**config.mk**
```make
export PLATFORM = ihp-sg13g2
export DESIGN_NAME = au_gray2bin_seq_flat
export DESIGN_NICKNAME = d
export VERILOG_FILES = /design/src/rtl/au_gray2bin_seq_pkg.sv /design/src/rtl/au_gray2bin_seq_if.sv /design/src/rtl/au_gray2bin_slice.sv /design/src/rtl/au_gray2bin_seq.sv /design/src/flat_wrapper.sv
export SDC_FILE = /design/constraint.sdc
export NUM_CORES = 1
export LEC_CHECK = 0
export ABC_AREA = 1
export BUFFER_PORTS_ARGS = -buffer_cell sg13g2_buf_2
export CORE_UTILIZATION = 55
export CTS_CLUSTER_DIAMETER = 40
export CTS_CLUSTER_SIZE = 5
export DETAILED_ROUTE_END_ITERATION = 8
export PLACE_DENSITY_LB_ADDON = 0.25
export SLEW_MARGIN = 5
export SYNTH_ARGS = -nofsm -noshare
export SYNTH_HDL_FRONTEND = slang
export SYNTH_SLANG_ARGS = --single-unit
```
**constraint.sdc**
```tcl
create_clock -name clk -period 2.3 [get_ports clk]
set_input_delay 0.115 -clock clk [delete_from_list [all_inputs] [get_ports clk]]
set_output_delay 0.115 -clock clk [all_outputs]
set_load 0.005 [all_outputs]
```
**src/rtl/au_gray2bin_seq_pkg.sv**
```systemverilog
// Shared types and elaboration helpers for the multi-cycle Gray-to-binary sequencer.
package au_gray2bin_seq_pkg;

   typedef enum logic [1:0] {
      IDLE = 2'd0,
      BUSY = 2'd1,
      DONE = 2'd2
   } state_t;

   function automatic int nstep(input int width, input int chunk);
      return (width + chunk - 1) / chunk;
   endfunction

   function automatic int clog2(input int value);
      int r;
      r = 0;
      for (int i = 0; i < 32; i++) begin
         if ((1 << r) < value) begin
            r = r + 1;
         end else begin
            r = r;
         end
      end
      return r;
   endfunction

endpackage

```
**src/rtl/au_gray2bin_seq_if.sv**
```systemverilog
// Input and output valid/ready channels of the Gray-to-binary sequencer.
interface au_gray2bin_seq_if #(
   parameter int WIDTH = 32
) ();
   logic             in_valid;
   logic             in_ready;
   logic [WIDTH-1:0] g;
   logic             out_valid;
   logic             out_ready;
   logic [WIDTH-1:0] b;

   modport master (
      output in_valid, g, out_ready,
      input  in_ready, out_valid, b
   );

   modport slave (
      input  in_valid, g, out_ready,
      output in_ready, out_valid, b
   );
endinterface

```
**src/rtl/au_gray2bin_slice.sv**
```systemverilog
// Combinational CHUNK-bit Gray-to-binary slice seeded with the carry from the chunk above.
// ARCH selects the prefix-XOR structure: 0 ripple, 1 log-depth tree, 2 sparse (pairwise) tree.
module au_gray2bin_slice
   import au_gray2bin_seq_pkg::*;
#(
   parameter int CHUNK = 8,
   parameter int ARCH  = 0
) (
   input  logic [CHUNK-1:0] g,
   input  logic             carry_in,
   output logic [CHUNK-1:0] b,
   output logic             carry_out
);
   localparam int LV = clog2(CHUNK);

   // x_s and y_s are MSB-first: position r holds chunk bit CHUNK-1-r
   logic [CHUNK-1:0] x_s;
   logic [CHUNK-1:0] y_s;

   // Reorder MSB-first and fold the incoming carry into the leading bit
   always_comb begin
      x_s = {CHUNK{1'b0}};
      for (int r = 0; r < CHUNK; r++) begin
         x_s[r] = g[CHUNK-1-r];
      end
      x_s[0] = g[CHUNK-1] ^ carry_in;
   end

   generate
      if (ARCH == 1) begin : g_tree
         // Log-depth prefix XOR: each level folds in the partial sum 2^l positions earlier
         always_comb begin
            y_s = x_s;
            for (int l = 0; l < LV; l++) begin
               y_s = y_s ^ (y_s << (1 << l));
            end
         end
      end else if (ARCH == 2) begin : g_sparse
         logic pair_acc_s;
         // Prefix carried only across bit pairs; the even positions are filled in locally
         always_comb begin
            y_s        = {CHUNK{1'b0}};
            pair_acc_s = 1'b0;
            for (int k = 0; k < CHUNK / 2; k++) begin
               y_s[2*k]   = pair_acc_s ^ x_s[2*k];
               pair_acc_s = pair_acc_s ^ x_s[2*k] ^ x_s[2*k+1];
               y_s[2*k+1] = pair_acc_s;
            end
            if ((CHUNK % 2) == 1) begin
               y_s[CHUNK-1] = pair_acc_s ^ x_s[CHUNK-1];
            end else begin
               y_s[CHUNK-1] = y_s[CHUNK-1];
            end
         end
      end else begin : g_ripple
         // Linear prefix XOR chain
         always_comb begin
            y_s = x_s;
            for (int r = 1; r < CHUNK; r++) begin
               y_s[r] = y_s[r-1] ^ x_s[r];
            end
         end
      end
   endgenerate

   // Restore LSB-first bit order for the output chunk
   always_comb begin
      b = {CHUNK{1'b0}};
      for (int r = 0; r < CHUNK; r++) begin
         b[CHUNK-1-r] = y_s[r];
      end
   end

   assign carry_out = b[0];

endmodule

```
**src/rtl/au_gray2bin_seq.sv**
```systemverilog
// Multi-cycle Gray-to-binary converter: one WIDTH-bit word, MSB chunk first, CHUNK bits per clock.
// Optional macro AU_GRAY2BIN_SEQ_ABORT_EN adds an abort input that cancels a word in BUSY or DONE.
module au_gray2bin_seq
   import au_gray2bin_seq_pkg::*;
#(
   parameter int WIDTH = 32,
   parameter int CHUNK = 8,
   parameter int ARCH  = 0
) (
   input  logic clk,
   input  logic rst,
`ifdef AU_GRAY2BIN_SEQ_ABORT_EN
   input  logic abort,
`endif
   au_gray2bin_seq_if.slave bus
);
   localparam int NSTEP  = nstep(WIDTH, CHUNK);
   localparam int PW     = NSTEP * CHUNK;
   localparam int STEP_W = (NSTEP > 1) ? clog2(NSTEP) : 1;
   localparam logic [STEP_W-1:0] LAST_STEP = STEP_W'(NSTEP - 1);

   generate
      if (WIDTH < 1 || CHUNK < 1 || CHUNK > WIDTH || ARCH < 0 || ARCH > 2) begin : g_bad_param
         $fatal(1, "au_gray2bin_seq: illegal parameters WIDTH=%0d CHUNK=%0d ARCH=%0d", WIDTH, CHUNK, ARCH);
      end
   endgenerate

   state_t            state_r;
   logic [STEP_W-1:0] step_r;
   logic              carry_r;
   logic [PW-1:0]     gpad_r;
   logic [PW-1:0]     result_r;
   logic [PW-1:0]     result_nxt_s;
   logic [CHUNK-1:0]  chunk_g_s;
   logic [CHUNK-1:0]  chunk_b_s;
   logic              carry_out_s;

   // Step k works on chunk NSTEP-1-k: pick its Gray bits and merge its binary bits into the result
   always_comb begin
      chunk_g_s    = {CHUNK{1'b0}};
      result_nxt_s = result_r;
      for (int j = 0; j < NSTEP; j++) begin
         if (step_r == STEP_W'(NSTEP - 1 - j)) begin
            chunk_g_s                        = gpad_r[j*CHUNK +: CHUNK];
            result_nxt_s[j*CHUNK +: CHUNK]   = chunk_b_s;
         end else begin
            chunk_g_s    = chunk_g_s;
            result_nxt_s = result_nxt_s;
         end
      end
   end

   au_gray2bin_slice #(
      .CHUNK (CHUNK),
      .ARCH  (ARCH)
   ) u_slice (
      .g         (chunk_g_s),
      .carry_in  (carry_r),
      .b         (chunk_b_s),
      .carry_out (carry_out_s)
   );

   // Sequencer FSM with result, carry and step registers
   always_ff @(posedge clk) begin
      if (rst) begin
         state_r  <= IDLE;
         step_r   <= {STEP_W{1'b0}};
         carry_r  <= 1'b0;
         gpad_r   <= {PW{1'b0}};
         result_r <= {PW{1'b0}};
      end else begin
         case (state_r)
            IDLE: begin
               if (bus.in_valid) begin
                  gpad_r   <= PW'(bus.g);
                  result_r <= {PW{1'b0}};
                  step_r   <= {STEP_W{1'b0}};
                  carry_r  <= 1'b0;
                  state_r  <= BUSY;
               end else begin
                  state_r  <= IDLE;
               end
            end
            BUSY: begin
`ifdef AU_GRAY2BIN_SEQ_ABORT_EN
               if (abort) begin
                  result_r <= {PW{1'b0}};
                  carry_r  <= 1'b0;
                  step_r   <= {STEP_W{1'b0}};
                  state_r  <= IDLE;
               end else
`endif
               begin
                  result_r <= result_nxt_s;
                  carry_r  <= carry_out_s;
                  if (step_r == LAST_STEP) begin
                     step_r  <= {STEP_W{1'b0}};
                     state_r <= DONE;
                  end else begin
                     step_r  <= step_r + STEP_W'(1);
                     state_r <= BUSY;
                  end
               end
            end
            DONE: begin
`ifdef AU_GRAY2BIN_SEQ_ABORT_EN
               if (abort) begin
                  result_r <= {PW{1'b0}};
                  carry_r  <= 1'b0;
                  state_r  <= IDLE;
               end else
`endif
               if (bus.out_ready) begin
                  state_r <= IDLE;
               end else begin
                  state_r <= DONE;
               end
            end
            default: begin
               state_r <= IDLE;
            end
         endcase
      end
   end

   assign bus.in_ready  = (state_r == IDLE) && !rst;
   assign bus.out_valid = (state_r == DONE);
   assign bus.b         = result_r[WIDTH-1:0];

   generate
      if (PW > WIDTH) begin : g_pad
         logic unused_pad_s;
         assign unused_pad_s = ^result_r[PW-1:WIDTH];
      end
   endgenerate

endmodule
```
**src/flat_wrapper.sv**
```systemverilog
// flat-port wrapper written by rule: the top's interface ports become plain ports
module au_gray2bin_seq_flat import au_gray2bin_seq_pkg::*;
#(
   parameter int WIDTH = 32,
   parameter int CHUNK = 8,
   parameter int ARCH  = 0
)
  (clk, rst, bus_in_valid, bus_g, bus_out_ready, bus_in_ready, bus_out_valid, bus_b);
  au_gray2bin_seq_if #(.WIDTH(WIDTH)) bus_i ();
  input  logic clk;
  input  logic rst;
  input wire logic [$bits(bus_i.in_valid)-1:0] bus_in_valid;
  input wire logic [$bits(bus_i.g)-1:0] bus_g;
  input wire logic [$bits(bus_i.out_ready)-1:0] bus_out_ready;
  output wire logic [$bits(bus_i.in_ready)-1:0] bus_in_ready;
  output wire logic [$bits(bus_i.out_valid)-1:0] bus_out_valid;
  output wire logic [$bits(bus_i.b)-1:0] bus_b;
  assign bus_i.in_valid = bus_in_valid;
  assign bus_i.g = bus_g;
  assign bus_i.out_ready = bus_out_ready;
  assign bus_in_ready = bus_i.in_ready;
  assign bus_out_valid = bus_i.out_valid;
  assign bus_b = bus_i.b;
  au_gray2bin_seq #(.WIDTH(WIDTH), .CHUNK(CHUNK), .ARCH(ARCH)) u_core (.clk(clk), .rst(rst), .bus(bus_i));
endmodule
```
**ihp-sg13g2_excerpts/config.mk**
```make
# Excerpt of ihp-sg13g2/config.mk
# The design's config.mk overrides what is set with ?=.
export DONT_USE_CELLS += \
sg13g2_lgcp_1 \
sg13g2_sighold \
sg13g2_slgcp_1 \
sg13g2_dfrbp_2
export IO_PLACER_V ?= Metal2
export IO_PLACER_H ?= Metal3
export CORE_MARGIN ?= 17.5
export PLACE_DENSITY ?= 0.65
export MIN_ROUTING_LAYER    ?= Metal2
export MAX_ROUTING_LAYER    ?= Metal5
```
**ihp-sg13g2_excerpts/tech.lef**
```lef
# Excerpt of ihp-sg13g2/lef/sg13g2_tech.lef
LAYER Metal2
  TYPE ROUTING ;
  DIRECTION VERTICAL ;
  PITCH 0.48 ;
  WIDTH 0.20 ;
END Metal2
LAYER Metal3
  TYPE ROUTING ;
  DIRECTION HORIZONTAL ;
  PITCH 0.42 ;
  WIDTH 0.20 ;
END Metal3
LAYER Metal4
  TYPE ROUTING ;
  DIRECTION VERTICAL ;
  PITCH 0.48 ;
  WIDTH 0.20 ;
END Metal4
LAYER Metal5
  TYPE ROUTING ;
  DIRECTION HORIZONTAL ;
  PITCH 0.42 ;
  WIDTH 0.20 ;
END Metal5
# Excerpt of ihp-sg13g2/lef/sg13g2_stdcell.lef
SITE CoreSite
  CLASS CORE ;
  SIZE 0.48 BY 3.78 ;
END CoreSite
```
**ihp-sg13g2_excerpts/setRC.tcl**
```tcl
# Excerpt of ihp-sg13g2/setRC.tcl
# Resistance in kohm and capacitance in pF, per um of wire. Final timing uses extracted values instead.
set_layer_rc -layer Metal2 -resistance 2.53519E-03 -capacitance 1.69121E-04
set_layer_rc -layer Metal3 -resistance 1.54329E-03 -capacitance 1.82832E-04
set_layer_rc -layer Metal4 -resistance 6.31424E-04 -capacitance 1.66454E-04
set_layer_rc -layer Metal5 -resistance 6.84051E-04 -capacitance 8.57431E-05
set_wire_rc -signal -resistance 2.07259E-03 -capacitance 1.73072E-04
set_wire_rc -clock -resistance 2.48603E-03 -capacitance 1.44812E-04
```
**ihp-sg13g2_excerpts/cells.lib**
```liberty
/* Excerpt of the cell library that the flow read, with its values unchanged. Cells: for some kinds
   of gate, the type with the most total area after synthesis of run 1. Some cells of the worst
   setup path after synthesis of run 1 are included. Some of that path's arcs have their delay
   table, in full. Other cells, attributes and tables are omitted. */
/* ihp-sg13g2/lib/sg13g2_stdcell_typ_1p20V_25C.lib */
library (sg13g2_stdcell_typ_1p20V_25C) {
  delay_model : table_lookup;
  capacitive_load_unit (1,pf);
  leakage_power_unit : "1pW";
  time_unit : "1ns";
  voltage_unit : "1V";
  input_threshold_pct_fall : 50;
  input_threshold_pct_rise : 50;
  nom_temperature : 25;
  nom_voltage : 1.2;
  output_threshold_pct_fall : 50;
  output_threshold_pct_rise : 50;
  slew_lower_threshold_pct_fall : 20;
  slew_lower_threshold_pct_rise : 20;
  slew_upper_threshold_pct_fall : 80;
  slew_upper_threshold_pct_rise : 80;
  operating_conditions (sg13g2_stdcell_typ_1p20V_25C) {
    process : 1;
    temperature : 25;
    voltage : 1.2;
  }
  lu_table_template (TIMING_DELAY_7x7ds1) {
    variable_1 : input_net_transition;
    variable_2 : total_output_net_capacitance;
  }
  cell (sg13g2_a21oi_1) {
    area : 9.072;
    cell_leakage_power : 114.477;
    pin (Y) {
      direction : "output";
      function : "!((A1*A2)+B1)";
      max_capacitance : 0.3;
    }
    pin (A1) {
      direction : "input";
      capacitance : 0.00301392;
      rise_capacitance : 0.00298592;
      fall_capacitance : 0.00304192;
    }
    pin (A2) {
      direction : "input";
      capacitance : 0.00304949;
      rise_capacitance : 0.00309582;
      fall_capacitance : 0.00300316;
    }
    pin (B1) {
      direction : "input";
      capacitance : 0.00287829;
      rise_capacitance : 0.0029488;
      fall_capacitance : 0.00280779;
    }
  }
  cell (sg13g2_dfrbpq_1) {
    area : 48.9888;
    cell_leakage_power : 510.516;
    pin (Q) {
      direction : "output";
      function : "IQ";
      max_capacitance : 0.3;
      timing () {
        related_pin : "CLK";
        timing_sense : non_unate;
        timing_type : rising_edge;
        cell_fall (TIMING_DELAY_7x7ds1) {
          index_1 ("0.0186, 0.0966, 0.174, 0.3294, 0.6408, 1.263, 2.5074");
          index_2 ("0.001, 0.0234, 0.039, 0.0648, 0.108, 0.18, 0.3");
          values ( \
            "0.154285, 0.209118, 0.243731, 0.300859, 0.396453, 0.555453, 0.820278", \
            "0.191894, 0.246853, 0.281603, 0.338701, 0.434144, 0.593605, 0.857955", \
            "0.217177, 0.272107, 0.306819, 0.363899, 0.459339, 0.618299, 0.883161", \
            "0.253708, 0.308658, 0.343414, 0.400468, 0.495945, 0.654813, 0.919667", \
            "0.304544, 0.359502, 0.394272, 0.451322, 0.546755, 0.705678, 0.97054", \
            "0.373717, 0.428682, 0.463415, 0.520528, 0.615938, 0.774976, 1.03977", \
            "0.460282, 0.51517, 0.549932, 0.607023, 0.702482, 0.861511, 1.12629" \
          );
        }
      }
    }
    pin (CLK) {
      direction : "input";
      capacitance : 0.00276968;
      rise_capacitance : 0.00296935;
      fall_capacitance : 0.00253673;
    }
    pin (D) {
      direction : "input";
      capacitance : 0.00141962;
      rise_capacitance : 0.00140953;
      fall_capacitance : 0.00142972;
    }
    pin (RESET_B) {
      direction : "input";
      capacitance : 0.00508666;
      rise_capacitance : 0.00509659;
      fall_capacitance : 0.00507838;
    }
    ff (IQ,IQN) {
      clear : "RESET_B'";
      clocked_on : "CLK";
      next_state : "D";
    }
  }
  cell (sg13g2_inv_1) {
    area : 5.4432;
    cell_leakage_power : 63.0032;
    pin (Y) {
      direction : "output";
      function : "!(A)";
      max_capacitance : 0.3;
    }
    pin (A) {
      direction : "input";
      capacitance : 0.00286745;
      rise_capacitance : 0.0029192;
      fall_capacitance : 0.00281571;
    }
  }
  cell (sg13g2_nand2_1) {
    area : 7.2576;
    cell_leakage_power : 81.2456;
    pin (Y) {
      direction : "output";
      function : "!(A*B)";
      max_capacitance : 0.3;
    }
    pin (A) {
      direction : "input";
      capacitance : 0.00288593;
      rise_capacitance : 0.00292764;
      fall_capacitance : 0.00284422;
    }
    pin (B) {
      direction : "input";
      capacitance : 0.00297812;
      rise_capacitance : 0.00309603;
      fall_capacitance : 0.0028602;
    }
  }
  cell (sg13g2_nand2_2) {
    area : 10.8864;
    pin (Y) {
      direction : "output";
      function : "!(A*B)";
      max_capacitance : 0.6;
      timing () {
        related_pin : "A";
        timing_sense : negative_unate;
        timing_type : combinational;
        cell_rise (TIMING_DELAY_7x7ds1) {
          index_1 ("0.0186, 0.0966, 0.174, 0.3294, 0.6408, 1.263, 2.5074");
          index_2 ("0.001, 0.0468, 0.078, 0.1296, 0.216, 0.36, 0.6");
          values ( \
            "0.0204448, 0.0866931, 0.130066, 0.201709, 0.321519, 0.521535, 0.854174", \
            "0.0389719, 0.129352, 0.17423, 0.246253, 0.366263, 0.566894, 0.898911", \
            "0.0479238, 0.162963, 0.213153, 0.287989, 0.408361, 0.608127, 0.94122", \
            "0.0586559, 0.215349, 0.278572, 0.365618, 0.493871, 0.696396, 1.0294", \
            "0.0700427, 0.290943, 0.376267, 0.490198, 0.644725, 0.866484, 1.20814", \
            "0.0791267, 0.387389, 0.510154, 0.665455, 0.870482, 1.14542, 1.53377", \
            "0.0791996, 0.503868, 0.678895, 0.90381, 1.19155, 1.56492, 2.05927" \
          );
        }
      }
    }
    pin (A) {
      direction : "input";
      capacitance : 0.00559162;
      rise_capacitance : 0.00568422;
      fall_capacitance : 0.00549903;
    }
    pin (B) {
      direction : "input";
      capacitance : 0.00571313;
      rise_capacitance : 0.00595231;
      fall_capacitance : 0.00547395;
    }
  }
  cell (sg13g2_nor2_2) {
    area : 10.8864;
    pin (Y) {
      direction : "output";
      function : "!(A+B)";
      max_capacitance : 0.3;
      timing () {
        related_pin : "A";
        timing_sense : negative_unate;
        timing_type : combinational;
        cell_fall (TIMING_DELAY_7x7ds1) {
          index_1 ("0.0186, 0.0966, 0.174, 0.3294, 0.6408, 1.263, 2.5074");
          index_2 ("0.001, 0.0234, 0.039, 0.0648, 0.108, 0.18, 0.3");
          values ( \
            "0.0236448, 0.0508169, 0.0683908, 0.097183, 0.145152, 0.224997, 0.357875", \
            "0.0488899, 0.091966, 0.11369, 0.145627, 0.195128, 0.275196, 0.407952", \
            "0.0630889, 0.119788, 0.147083, 0.184969, 0.24015, 0.323685, 0.457255", \
            "0.0821447, 0.160538, 0.196736, 0.246165, 0.313683, 0.409898, 0.552432", \
            "0.107761, 0.21851, 0.269656, 0.336558, 0.427792, 0.549322, 0.718819", \
            "0.140389, 0.295625, 0.369342, 0.466302, 0.592059, 0.759088, 0.979223", \
            "0.180284, 0.392225, 0.497334, 0.637543, 0.821696, 1.05597, 1.36156" \
          );
        }
      }
    }
    pin (A) {
      direction : "input";
      capacitance : 0.00580332;
      rise_capacitance : 0.0057576;
      fall_capacitance : 0.00584904;
    }
    pin (B) {
      direction : "input";
      capacitance : 0.00560432;
      rise_capacitance : 0.00575112;
      fall_capacitance : 0.00545751;
    }
  }
  cell (sg13g2_o21ai_1) {
    area : 9.072;
    cell_leakage_power : 126.64;
    pin (Y) {
      direction : "output";
      function : "!((A1+A2)*B1)";
      max_capacitance : 0.3;
    }
    pin (A1) {
      direction : "input";
      capacitance : 0.00337155;
      rise_capacitance : 0.00346418;
      fall_capacitance : 0.00327892;
    }
    pin (A2) {
      direction : "input";
      capacitance : 0.0033406;
      rise_capacitance : 0.00352754;
      fall_capacitance : 0.00315366;
    }
    pin (B1) {
      direction : "input";
      capacitance : 0.00320963;
      rise_capacitance : 0.00329962;
      fall_capacitance : 0.00311964;
    }
  }
}
```
# The excerpt's cells in the synthesized netlist of run 1
[synth_cell_usage]
columns = ["cell", "n", "total_area_um2"]
rows = [
  ["dfrbpq_1", 69, 3380.2],
  ["o21ai_1", 71, 644.1],
  ["a21oi_1", 70, 635.0],
  ["inv_1", 48, 261.3],
  ["nand2_1", 31, 225.0],
  ["nand2_2", 11, 119.8],
  ["nor2_2", 3, 32.7],
  ["other types (14)", 66, 654.7],
  ["total", 369, 5952.8],
]

# Cell delays on the worst setup path before layout of run 1
# Ideal clock, no wire load.
[synth_path_start]
kind = "reg-to-reg"
launch_clock_arrival_ns = 0.0000
[synth_path_arcs]
columns = ["cell", "pins", "edge_in_out", "in_slew_ns", "fanout", "load_cap_pF", "cell_delay_ns", "out_arrival_ns"]
rows = [
  ["dfrbpq_1", "CLK -> Q", "rise -> fall", 0.0000, 1, 0.0168, 0.1839, 0.1839],
  ["buf_16", "A -> X", "fall -> fall", 0.0597, 9, 0.0345, 0.0886, 0.2725],
  ["nor2_2", "A -> Y", "fall -> rise", 0.0238, 10, 0.0328, 0.1356, 0.4081],
  ["nand2_2", "A -> Y", "rise -> fall", 0.1510, 1, 0.0055, 0.0705, 0.4786],
  ["nand2_2", "A -> Y", "fall -> rise", 0.0514, 1, 0.0058, 0.0362, 0.5148],
  ["nor2_2", "A -> Y", "rise -> fall", 0.0351, 1, 0.0055, 0.0351, 0.5499],
  ["nand2_2", "A -> Y", "fall -> rise", 0.0229, 2, 0.0062, 0.0292, 0.5790],
  ["nand2_1", "B -> Y", "rise -> fall", 0.0307, 2, 0.0083, 0.0700, 0.6491],
  ["nand2_2", "A -> Y", "fall -> rise", 0.0617, 3, 0.0088, 0.0442, 0.6932],
  ["nand2_1", "A -> Y", "rise -> fall", 0.0360, 1, 0.0055, 0.0550, 0.7482],
  ["nand2_2", "A -> Y", "fall -> rise", 0.0474, 3, 0.0088, 0.0400, 0.7882],
  ["nand3_1", "A -> Y", "rise -> fall", 0.0439, 3, 0.0087, 0.1001, 0.8883],
  ["nand3_1", "B -> Y", "fall -> rise", 0.0986, 3, 0.0093, 0.0871, 0.9755],
  ["nand3_1", "B -> Y", "rise -> fall", 0.0681, 3, 0.0113, 0.1344, 1.1099],
  ["nand2_2", "B -> Y", "fall -> rise", 0.1188, 3, 0.0115, 0.0733, 1.1832],
  ["nand2_1", "A -> Y", "rise -> fall", 0.0546, 1, 0.0028, 0.0491, 1.2322],
  ["nand3_1", "A -> Y", "fall -> rise", 0.0357, 1, 0.0031, 0.0372, 1.2695],
  ["nand3_1", "B -> Y", "rise -> fall", 0.0467, 5, 0.0152, 0.1504, 1.4199],
  ["a21oi_1", "A1 -> Y", "fall -> rise", 0.1485, 1, 0.0014, 0.0848, 1.5047],
]
[synth_capture]
arrival_ns = 1.5047
t_required_ns = 2.1757
setup_slack_ns = 0.6710

==> results.cfg, run 1 <==
[run_status]
status = finished with violations
violations = fanout limit

[layout]
syn_to_final_growth_pct = 31.9
layout-drive-gt1-share_pct = 17.9
diodes = 0
final_common_cell = o21ai_1
final_cell_mix = o21ai_1, a21oi_1, buf_2, dfrbpq_1, tiehi
fin_cells = 565
final_nets = 592

[clock_tree]
h-tree-depth = 4
cts_root_buf = buf_4
cts_buffers = 17
insertion_delay_ns = 0.33
cts.sinks = 69
clockBufferDepth = 2
cts_tree = built
path_clk_slew_ns = 0.03

[yosys]
yosysUniqueCellTypes = 21
ys_ff_latch = 69
yosysSeqAreaShare_pct = 56.8
yosys_warnings = 1
synth_cells = 369
synth_top_area_share_pct = 56.8
syn_area_per_cell_sq_um = 16.1
synthTopCellsByArea = dfrbpq_1, o21ai_1, a21oi_1
synth_area_sq_mm = 0.00595
yosysTopAreaCell = dfrbpq_1

[timing]
rsz0062_at_grt = false
fmax_ghz = 0.500
tns_ns = 0
hold_violations = 0
finalCriticalPeriod_ns = 2.00
drv_fanout = 1
setup_ws_ns = 0.298
slew_headroom_pct = 86.9
final_max_slew_viol_count = 0
finalCritPeriodShare_pct = 87.0
clock_skew_ns = 0.00319
tightestPinTransition_ns = 0.328
whs_ns = 0.00756
setup_viol = 0

[drt]
drtAntennaViolNets = 0
drc = 0
vias_per_cell = 5.41
dr_total_vias = 3054
drtIter0Drc = 230
drt_pass1_iterations = 4
wire_per_inst_microns = 21.3
wl_microns = 12000

[grt]
grt_max_degree = 17
grt_pass1_vias = 2934
grt.overflow.total = 0
grt_usage_pct = 8.56
antenna_found_initial = 0
grt_pass1_wl_microns = 18500

[worst_hold_path]
hold_path_class = in2reg
min_from = bus_g[30]
hold_path_end = u_core.gpad_r[30]
holdPathStages = 3

[die]
initial_core_util_pct = 56.3
design.die.area_sq_mm = 0.0193
core-area_sq_mm = 0.0106
pin_count = 70
row_count = 27
die_y_microns = 139
die_w_microns = 139
num_tap_cells = 0

[critical_path]
rr_endpoint = u_core.bus.b[24]
cp-end-kind = register
start_kind = register
cp_max_fo = 5
ff2ff_setup_slack_ns = 0.30
r2r_start = u_core.step_r[1]
crit_required_ns = 2.50
worstSetupPathType = reg2reg
reg2regPathDepth = 17
worstPathArrival_ns = 2.21

[place]
place_ws_ns = 0.361
dp_cells = 517
gp_congestion = 0.485
port_buffers = 69
detailed_place_hpwl_microns = 9290

[power_and_ir_drop]
p_per_area_mw_per_mm2 = 382
fin_total_pwr_uw = 3000
ir_drop_v = 0.00470
p_leak_uw = 0.228

[flow_run]
cap_violations = 0
[layer usage]
layer,global-route usage (%),part of all wire (%),up-vias,wire length (microns)
Metal1,-,-,1619,-
Metal2,23.6,56,1349,6710
Metal3,11.9,39,86,4720
Metal4,0.241,4.8,0,582
Metal5,0,0,-,0
[worst max-delay path by stage]
stage                                 from               end  slack [ns]  cells after the start
after floorplan           u_core.step_r[1]   u_core.bus.b[0]        0.67                     18
after CTS                 u_core.step_r[1]  u_core.bus.b[24]        0.35                     15
final                     u_core.step_r[1]  u_core.bus.b[24]        0.30                     17
after detailed placement  u_core.step_r[1]  u_core.bus.b[24]        0.36                     15
after global placement    u_core.step_r[1]   u_core.bus.b[8]        0.48                     17
after global routing      u_core.step_r[1]  u_core.bus.b[24]        0.07                     15
[report_power, final]
part	internal, uW	switching (uW)	total, uW
logic	134	202	336
registers	1750	37.4	1790
clock network	538	337	875
[layout make-up]
cell class | instances | area [sq um]
sequential | 69 | 3380
fill | 454 | 2730
multi-input combinational | 228 | 2060
timing repair buffer | 122 | 1190
tie | 69 | 501
clock buffer | 17 | 392
inverter | 49 | 269
clock inverter | 11 | 59.9
[cell families after synthesis]
| logic type | synth area share [%] |
|---|---|
| buf+inv | 8.50 |
| simple gates | 11.3 |
| other cells | 0.122 |
| compound gates | 23.3 |
| flops | 56.8 |
[cells in the mapped netlist]
| master | instances |
|---|---|
| o21ai_1 | 71 |
| a21oi_1 | 70 |
| dfrbpq_1 | 69 |
| inv_1 | 48 |
| nand2_1 | 31 |
| buf_1 | 19 |
| nand3_1 | 18 |
| nand2_2 | 11 |
| a22oi_1 | 7 |
| nor2_1 | 7 |
| nor2_2 | 3 |
| a221oi_1 | 2 |
| and2_1 | 2 |
| and3_1 | 2 |
| buf_16 | 2 |
| nor3_1 | 2 |
| buf_2 | 1 |
| inv_2 | 1 |
| nand2b_1 | 1 |
| nand3b_1 | 1 |
| tiehi | 1 |
[state kept, by name, indices dropped and copies added, names as in the netlist]
name            flops
u_core.carry_r      1
u_core.state_r      2
u_core.bus.b       32
u_core.gpad_r      32
u_core.step_r       2
[worst max-delay path: stages, from the launching register on]
cell      delay [ns]
dfrbpq_1        0.22
buf_1           0.16
nand2_2         0.11
nor2_1          0.09
nor2_1          0.05
nand2_1         0.05
nand2_1         0.07
nand2_1         0.07
nand2_2         0.06
nand3_1         0.07
nand3_1         0.14
nand3_1         0.11
nand3_1         0.16
nand2_2         0.09
nand2_2         0.06
nand3b_1        0.05
nand3_1         0.21
a21oi_1         0.11
[metrics by stage]
step | util, % | cell area, sq um
4_1_cts | 73.9 | 7820
5_1_grt | 74.2 | 7850
3_5_place_dp | 66.9 | 7070
2_1_floorplan | - | 6450
3_3_place_gp | 66.9 | 7070
6_report | 74.2 | 7850
[what timing repair did]
action / in CTS / in global routing
hold buffers: 18 / 2
setup endpoints to repair: 0 / 0
gates resized for setup: 0 / 0
endpoints found under the hold margin: 18 / 2
setup buffers: 0 / 0
No activity file was read; power rests on OpenSTA's default activity.
==> run 2: changes to the inputs <==
--- a/config.mk
+++ b/config.mk
@@ -7,7 +7,9 @@
 export LEC_CHECK = 0
 export ABC_AREA = 1
 export BUFFER_PORTS_ARGS = -buffer_cell sg13g2_buf_2
-export CORE_UTILIZATION = 55
+export CELL_PAD_IN_SITES_DETAIL_PLACEMENT = 0
+export CELL_PAD_IN_SITES_GLOBAL_PLACEMENT = 2
+export CORE_UTILIZATION = 36
 export CTS_CLUSTER_DIAMETER = 40
 export CTS_CLUSTER_SIZE = 5
 export DETAILED_ROUTE_END_ITERATION = 8
==> results.cfg, run 2 (synthesis gave the netlist of run 1 again) <==
[layout]
final_nets = 598
fin_util_pct = 49.9
diodes = 0
final_cell_mix = o21ai_1, buf_2, a21oi_1
syn_to_final_growth_pct = 33.9
layout-drive-gt1-share_pct = 18.0
design_area_sq_mm = 0.00797

[drt]
drc = 0
drt_pass1_iterations = 4
wire_per_inst_microns = 21.0
wl_microns = 12000
drtAntennaViolNets = 0
drtIter0Drc = 90
dr_total_vias = 2880
vias_per_cell = 5.04

[timing]
rsz0062_at_grt = false
finalCritPeriodShare_pct = 86.6
setup_viol = 0
tns_ns = 0
final_max_slew_viol_count = 0
tightestPinTransition_ns = 0.335
finalCriticalPeriod_ns = 1.99
slew_headroom_pct = 86.6
drv_fanout = 1
clock_skew_ns = 0.00205
fmax_ghz = 0.502
hold_violations = 0

[clock_tree]
insertion_delay_ns = 0.33
path_clk_slew_ns = 0.03
cts_tree = built
cts_buffers = 17
cts.sinks = 69
clockBufferDepth = 2
h-tree-depth = 4
cts_root_buf = buf_4
postCtsResizedCells = 0

[die]
num_tap_cells = 0
pin_count = 70
die_w_microns = 164
design.die.area_sq_mm = 0.0268
row_count = 33
initial_core_util_pct = 37.2
die_y_microns = 164
core-area_sq_mm = 0.0160

[power_and_ir_drop]
combPwrFrac_pct = 11.3
switching_share_pct = 19.1
p_leak_uw = 0.539
clkPwrFrac_pct = 29.2
p_per_area_mw_per_mm2 = 376
internal-power_uw = 2430
power.switching_uw = 572
ir_drop_v = 0.00363
seqPwrFrac_pct = 59.5

[critical_path]
reg2regPathDepth = 13
cp.depth = 13
crit_family = simple AND/OR/NAND/NOR gates
worstSetupPathType = reg2reg
start_kind = register
worstPathArrival_ns = 2.19
max_stage_delay_ns = 0.23
cp-end-kind = register
cp_common_cell = nand3_1
critPathBufInv = 3
cp_max_fo = 8
crit_slowest_cell = dfrbpq_1
crit_path_cell_trace = buf_1 > nor2_2 > buf_1 > inv_1 > o21ai_1 > nand3_1 > nand3_1 > nand3_1 > nand3_1 > nand3_1 > nand3b_1 > nand3_1 > a21oi_1
crit_required_ns = 2.50

[worst_hold_path]
hold_path_class = in2reg
holdPathStages = 3

[flow_run]
cap_violations = 0

[grt]
grt.overflow.total = 0
grt_max_degree = 17
grt_pass1_vias = 3041
antenna_found_initial = 0
grt_usage_pct = 6.38
grt_pass1_wl_microns = 18900

[place]
post_dp_cell_area_sq_mm = 0.00706
port_buffers = 69
gp_congestion = 0.486
detailed_place_hpwl_microns = 9420

[run_status]
status = finished with violations
violations = fanout limit
-- run 2: power groups by stage --
| stage | Sequential [uW] | Clock [uW] | Combinational [uW] |
|---|---|---|---|
| 3_3_place_gp | 1800 | 0 | 307 |
| 6_report | 1790 | 876 | 338 |
| 5_1_grt | 1790 | 953 | 385 |
| 3_5_place_dp | 1800 | 0 | 313 |
| 2_1_floorplan | 1790 | 0 | 198 |
| 4_1_cts | 1790 | 898 | 342 |
-- run 2: worst reg2reg max path: stages, from the launching register on --
cell and delay (ns):
dfrbpq_1 0.23, buf_1 0.13, nor2_2 0.10, buf_1 0.20
inv_1 0.08, o21ai_1 0.09, nand3_1 0.14, nand3_1 0.10
nand3_1 0.14, nand3_1 0.11, nand3_1 0.13, nand3b_1 0.07
nand3_1 0.22, a21oi_1 0.11
-- run 2: final timing paths --
| kind | startpoint | to | slack, ns |
|---|---|---|---|
| worst max-delay path | u_core.step_r[1] | u_core.bus.b[8] | 0.31 |
| worst min-delay path | bus_g[11] | u_core.gpad_r[11] | 0.007 |
| worst max register to register | u_core.step_r[1] | u_core.bus.b[8] | 0.31 |
| worst min register to register | u_core.gpad_r[24] | u_core.gpad_r[24] | 0.29 |
-- run 2: final cells by class --
class	instances	area (sq um)
fill	972	8010
sequential	69	3380
multi-input combinational	228	2060
timing repair buffer	128	1310
tie	69	501
clock buffer	17	392
inverter	49	269
clock inverter	11	59.9
-- run 2: routing by layer --
metal	vias to the layer above	wire, microns	global-route usage, %	share of wire (%)
Metal1	1629	-	-	-
Metal2	1218	6720	15.9	56
Metal5	-	0	0	0
Metal3	33	5140	10.2	43
Metal4	0	133	0	1.1
-- run 2: stage by stage --
| step | hold WS, ns | power, uW | worst slack (ns) | std cells |
|---|---|---|---|---|
| 3_3_place_gp | 0.257 | 2110 | 0.428 | 515 |
| 2_1_floorplan | 0.168 | 1990 | 0.671 | 437 |
| 5_1_grt | 0.0126 | 3130 | 0.0412 | 571 |
| 6_report | 0.00679 | 3000 | 0.309 | 571 |
| 4_1_cts | 0.000577 | 3030 | 0.273 | 570 |
| 3_5_place_dp | 0.257 | 2110 | 0.288 | 515 |
-- run 2: repair_timing --
item / in CTS / in global routing
setup buffers: 0 / 0
hold buffers: 27 / 1
hold endpoints to repair: 27 / 1
==> run 3: changes to the inputs <==
--- a/config.mk
+++ b/config.mk
@@ -9,7 +9,8 @@
 export BUFFER_PORTS_ARGS = -buffer_cell sg13g2_buf_2
 export CELL_PAD_IN_SITES_DETAIL_PLACEMENT = 0
 export CELL_PAD_IN_SITES_GLOBAL_PLACEMENT = 2
-export CORE_UTILIZATION = 36
+export CORE_UTILIZATION = 37
+export CTS_BUF_LIST = sg13g2_buf_2 sg13g2_buf_4 sg13g2_buf_8
 export CTS_CLUSTER_DIAMETER = 40
 export CTS_CLUSTER_SIZE = 5
 export DETAILED_ROUTE_END_ITERATION = 8
==> results.cfg, run 3 (synthesis gave the netlist of run 1 again) <==
[place]
port_buffers = 69
gp_congestion = 0.483
detailed_place_hpwl_microns = 9520
dp_cells = 517

[timing]
tns_ns = 0
drv_fanout = 1
fmax_ghz = 0.482
clock_skew_ns = 0.00493
setup_viol = 0
final_max_slew_viol_count = 0
slew_headroom_pct = 87.2
hold_violations = 0
whs_ns = 0.00594
finalCritPeriodShare_pct = 90.1
rsz0062_at_grt = false
finalCriticalPeriod_ns = 2.07
tightestPinTransition_ns = 0.321

[die]
die_w_microns = 162
num_tap_cells = 0
core-area_sq_mm = 0.0157
die_y_microns = 162
pin_count = 70
row_count = 33
initial_core_util_pct = 37.8
design.die.area_sq_mm = 0.0262

[drt]
wire_per_inst_microns = 21.5
metal3RoutedLength_microns = 5130
drtAntennaViolNets = 0
drt_pass1_iterations = 4
drc = 0
vias_per_cell = 5.09
drtIter0Drc = 105
wl_metal4_microns = 73
wl_microns = 12300
dr_total_vias = 2906
wl_metal2_microns = 7060

[worst_hold_path]
holdPathStages = 3
hold_path_class = in2reg
min_from = bus_g[16]
hold_path_end = u_core.gpad_r[16]

[clock_tree]
cts_tree = built
h-tree-depth = 4
clockBufferDepth = 2
path_clk_slew_ns = 0.03
cts_setup_buffers = 0
cts_root_buf = buf_4
insertion_delay_ns = 0.34
cts_buffers = 17
cts.sinks = 69

[layout]
fillers = 953
final-seq-area_sq_mm = 0.00338
fin_cells = 571
diodes = 0
final_common_cell = o21ai_1
final_nets = 598
final_cell_mix = o21ai_1, a21oi_1, buf_2, dfrbpq_1, tiehi
syn_to_final_growth_pct = 33.6
layout-drive-gt1-share_pct = 17.7
multi_input_area_sq_mm = 0.00206
fin_util_pct = 50.5

[critical_path]
cp_max_fo = 8
max_stage_delay_ns = 0.25
start_kind = register
r2r_start = u_core.step_r[1]
cp-end-kind = register
crit_path_cell_trace = buf_1 > nor2_2 > buf_1 > inv_1 > o21ai_1 > nand3_1 > nand3_1 > nand2_1 > nand2_2 > nand3_1 > nand2_2 > nand2_1 > nand3_1 > nand3_1 > a21oi_1
cp_common_cell = nand3_1
ff2ff_setup_slack_ns = 0.23
worstPathArrival_ns = 2.28
worstSetupPathType = reg2reg
reg2regPathDepth = 15
rr_endpoint = u_core.carry_r
crit_slowest_cell = nand3_1
crit_required_ns = 2.51

[run_status]
status = finished with violations
violations = fanout limit

[power_and_ir_drop]
fin_total_pwr_uw = 3020
p_per_area_mw_per_mm2 = 379
p_leak_uw = 0.525
ir_drop_v = 0.00405

[flow_run]
cap_violations = 0

[grt]
grt_pass1_wl_microns = 19400
grt_usage_pct = 6.61
antenna_found_initial = 0
grt.overflow.total = 0
grt_pass1_vias = 3067
grt_max_degree = 17
[run 3: power by group]
| part | switching (uW) | total, uW | internal, uW |
|---|---|---|---|
| logic | 201 | 341 | 140 |
| registers | 37.1 | 1780 | 1750 |
| clock network | 351 | 890 | 538 |
[run 3: worst max-delay path by stage]
stage	start	slack, ns	to
detailed placement	u_core.step_r[1]	0.24	u_core.carry_r
CTS	u_core.step_r[1]	0.23	u_core.carry_r
floorplan	u_core.step_r[1]	0.67	u_core.bus.b[0]
global placement	u_core.step_r[1]	0.38	u_core.bus.b[8]
finish	u_core.step_r[1]	0.23	u_core.carry_r
global route	u_core.step_r[1]	0.007	u_core.carry_r
[run 3: per-layer routing]
metal | global-route usage, % | up-vias | share of wire, %
Metal5 | 0 | - | 0
Metal4 | 0 | 0 | 0.60
Metal3 | 10.1 | 17 | 42
Metal2 | 17.1 | 1262 | 58
Metal1 | - | 1627 | -
[run 3: layout make-up]
type,count,area share [%]
Sequential cell,69,42.5
Multi-Input combinational cell,228,25.9
Timing Repair Buffer,128,16.2
Tie cell,69,6.30
Clock buffer,17,4.93
Inverter,49,3.38
Clock inverter,11,0.753
[run 3: stage by stage]
step           setup slack (ns)  instance area, sq um
6_report                  0.227                  7950
3_3_place_gp              0.385                  7070
4_1_cts                   0.227                  7930
5_1_grt                 0.00704                  7950
2_1_floorplan             0.671                  6450
3_5_place_dp              0.242                  7070
[run 3: worst max-delay path, delay by kind of cell, from the launching register on]
kind                   cells  cell delay (ns)
buffers and inverters      3             0.43
DFF                        1             0.22
AOI/OAI and AO/OA          2             0.22
and+or+nand+nor           10             1.07
[run 3: repair_timing]
item,in CTS,in global routing
endpoints found under the hold margin,25,1
resized for setup,0,0
hold buffers,25,1
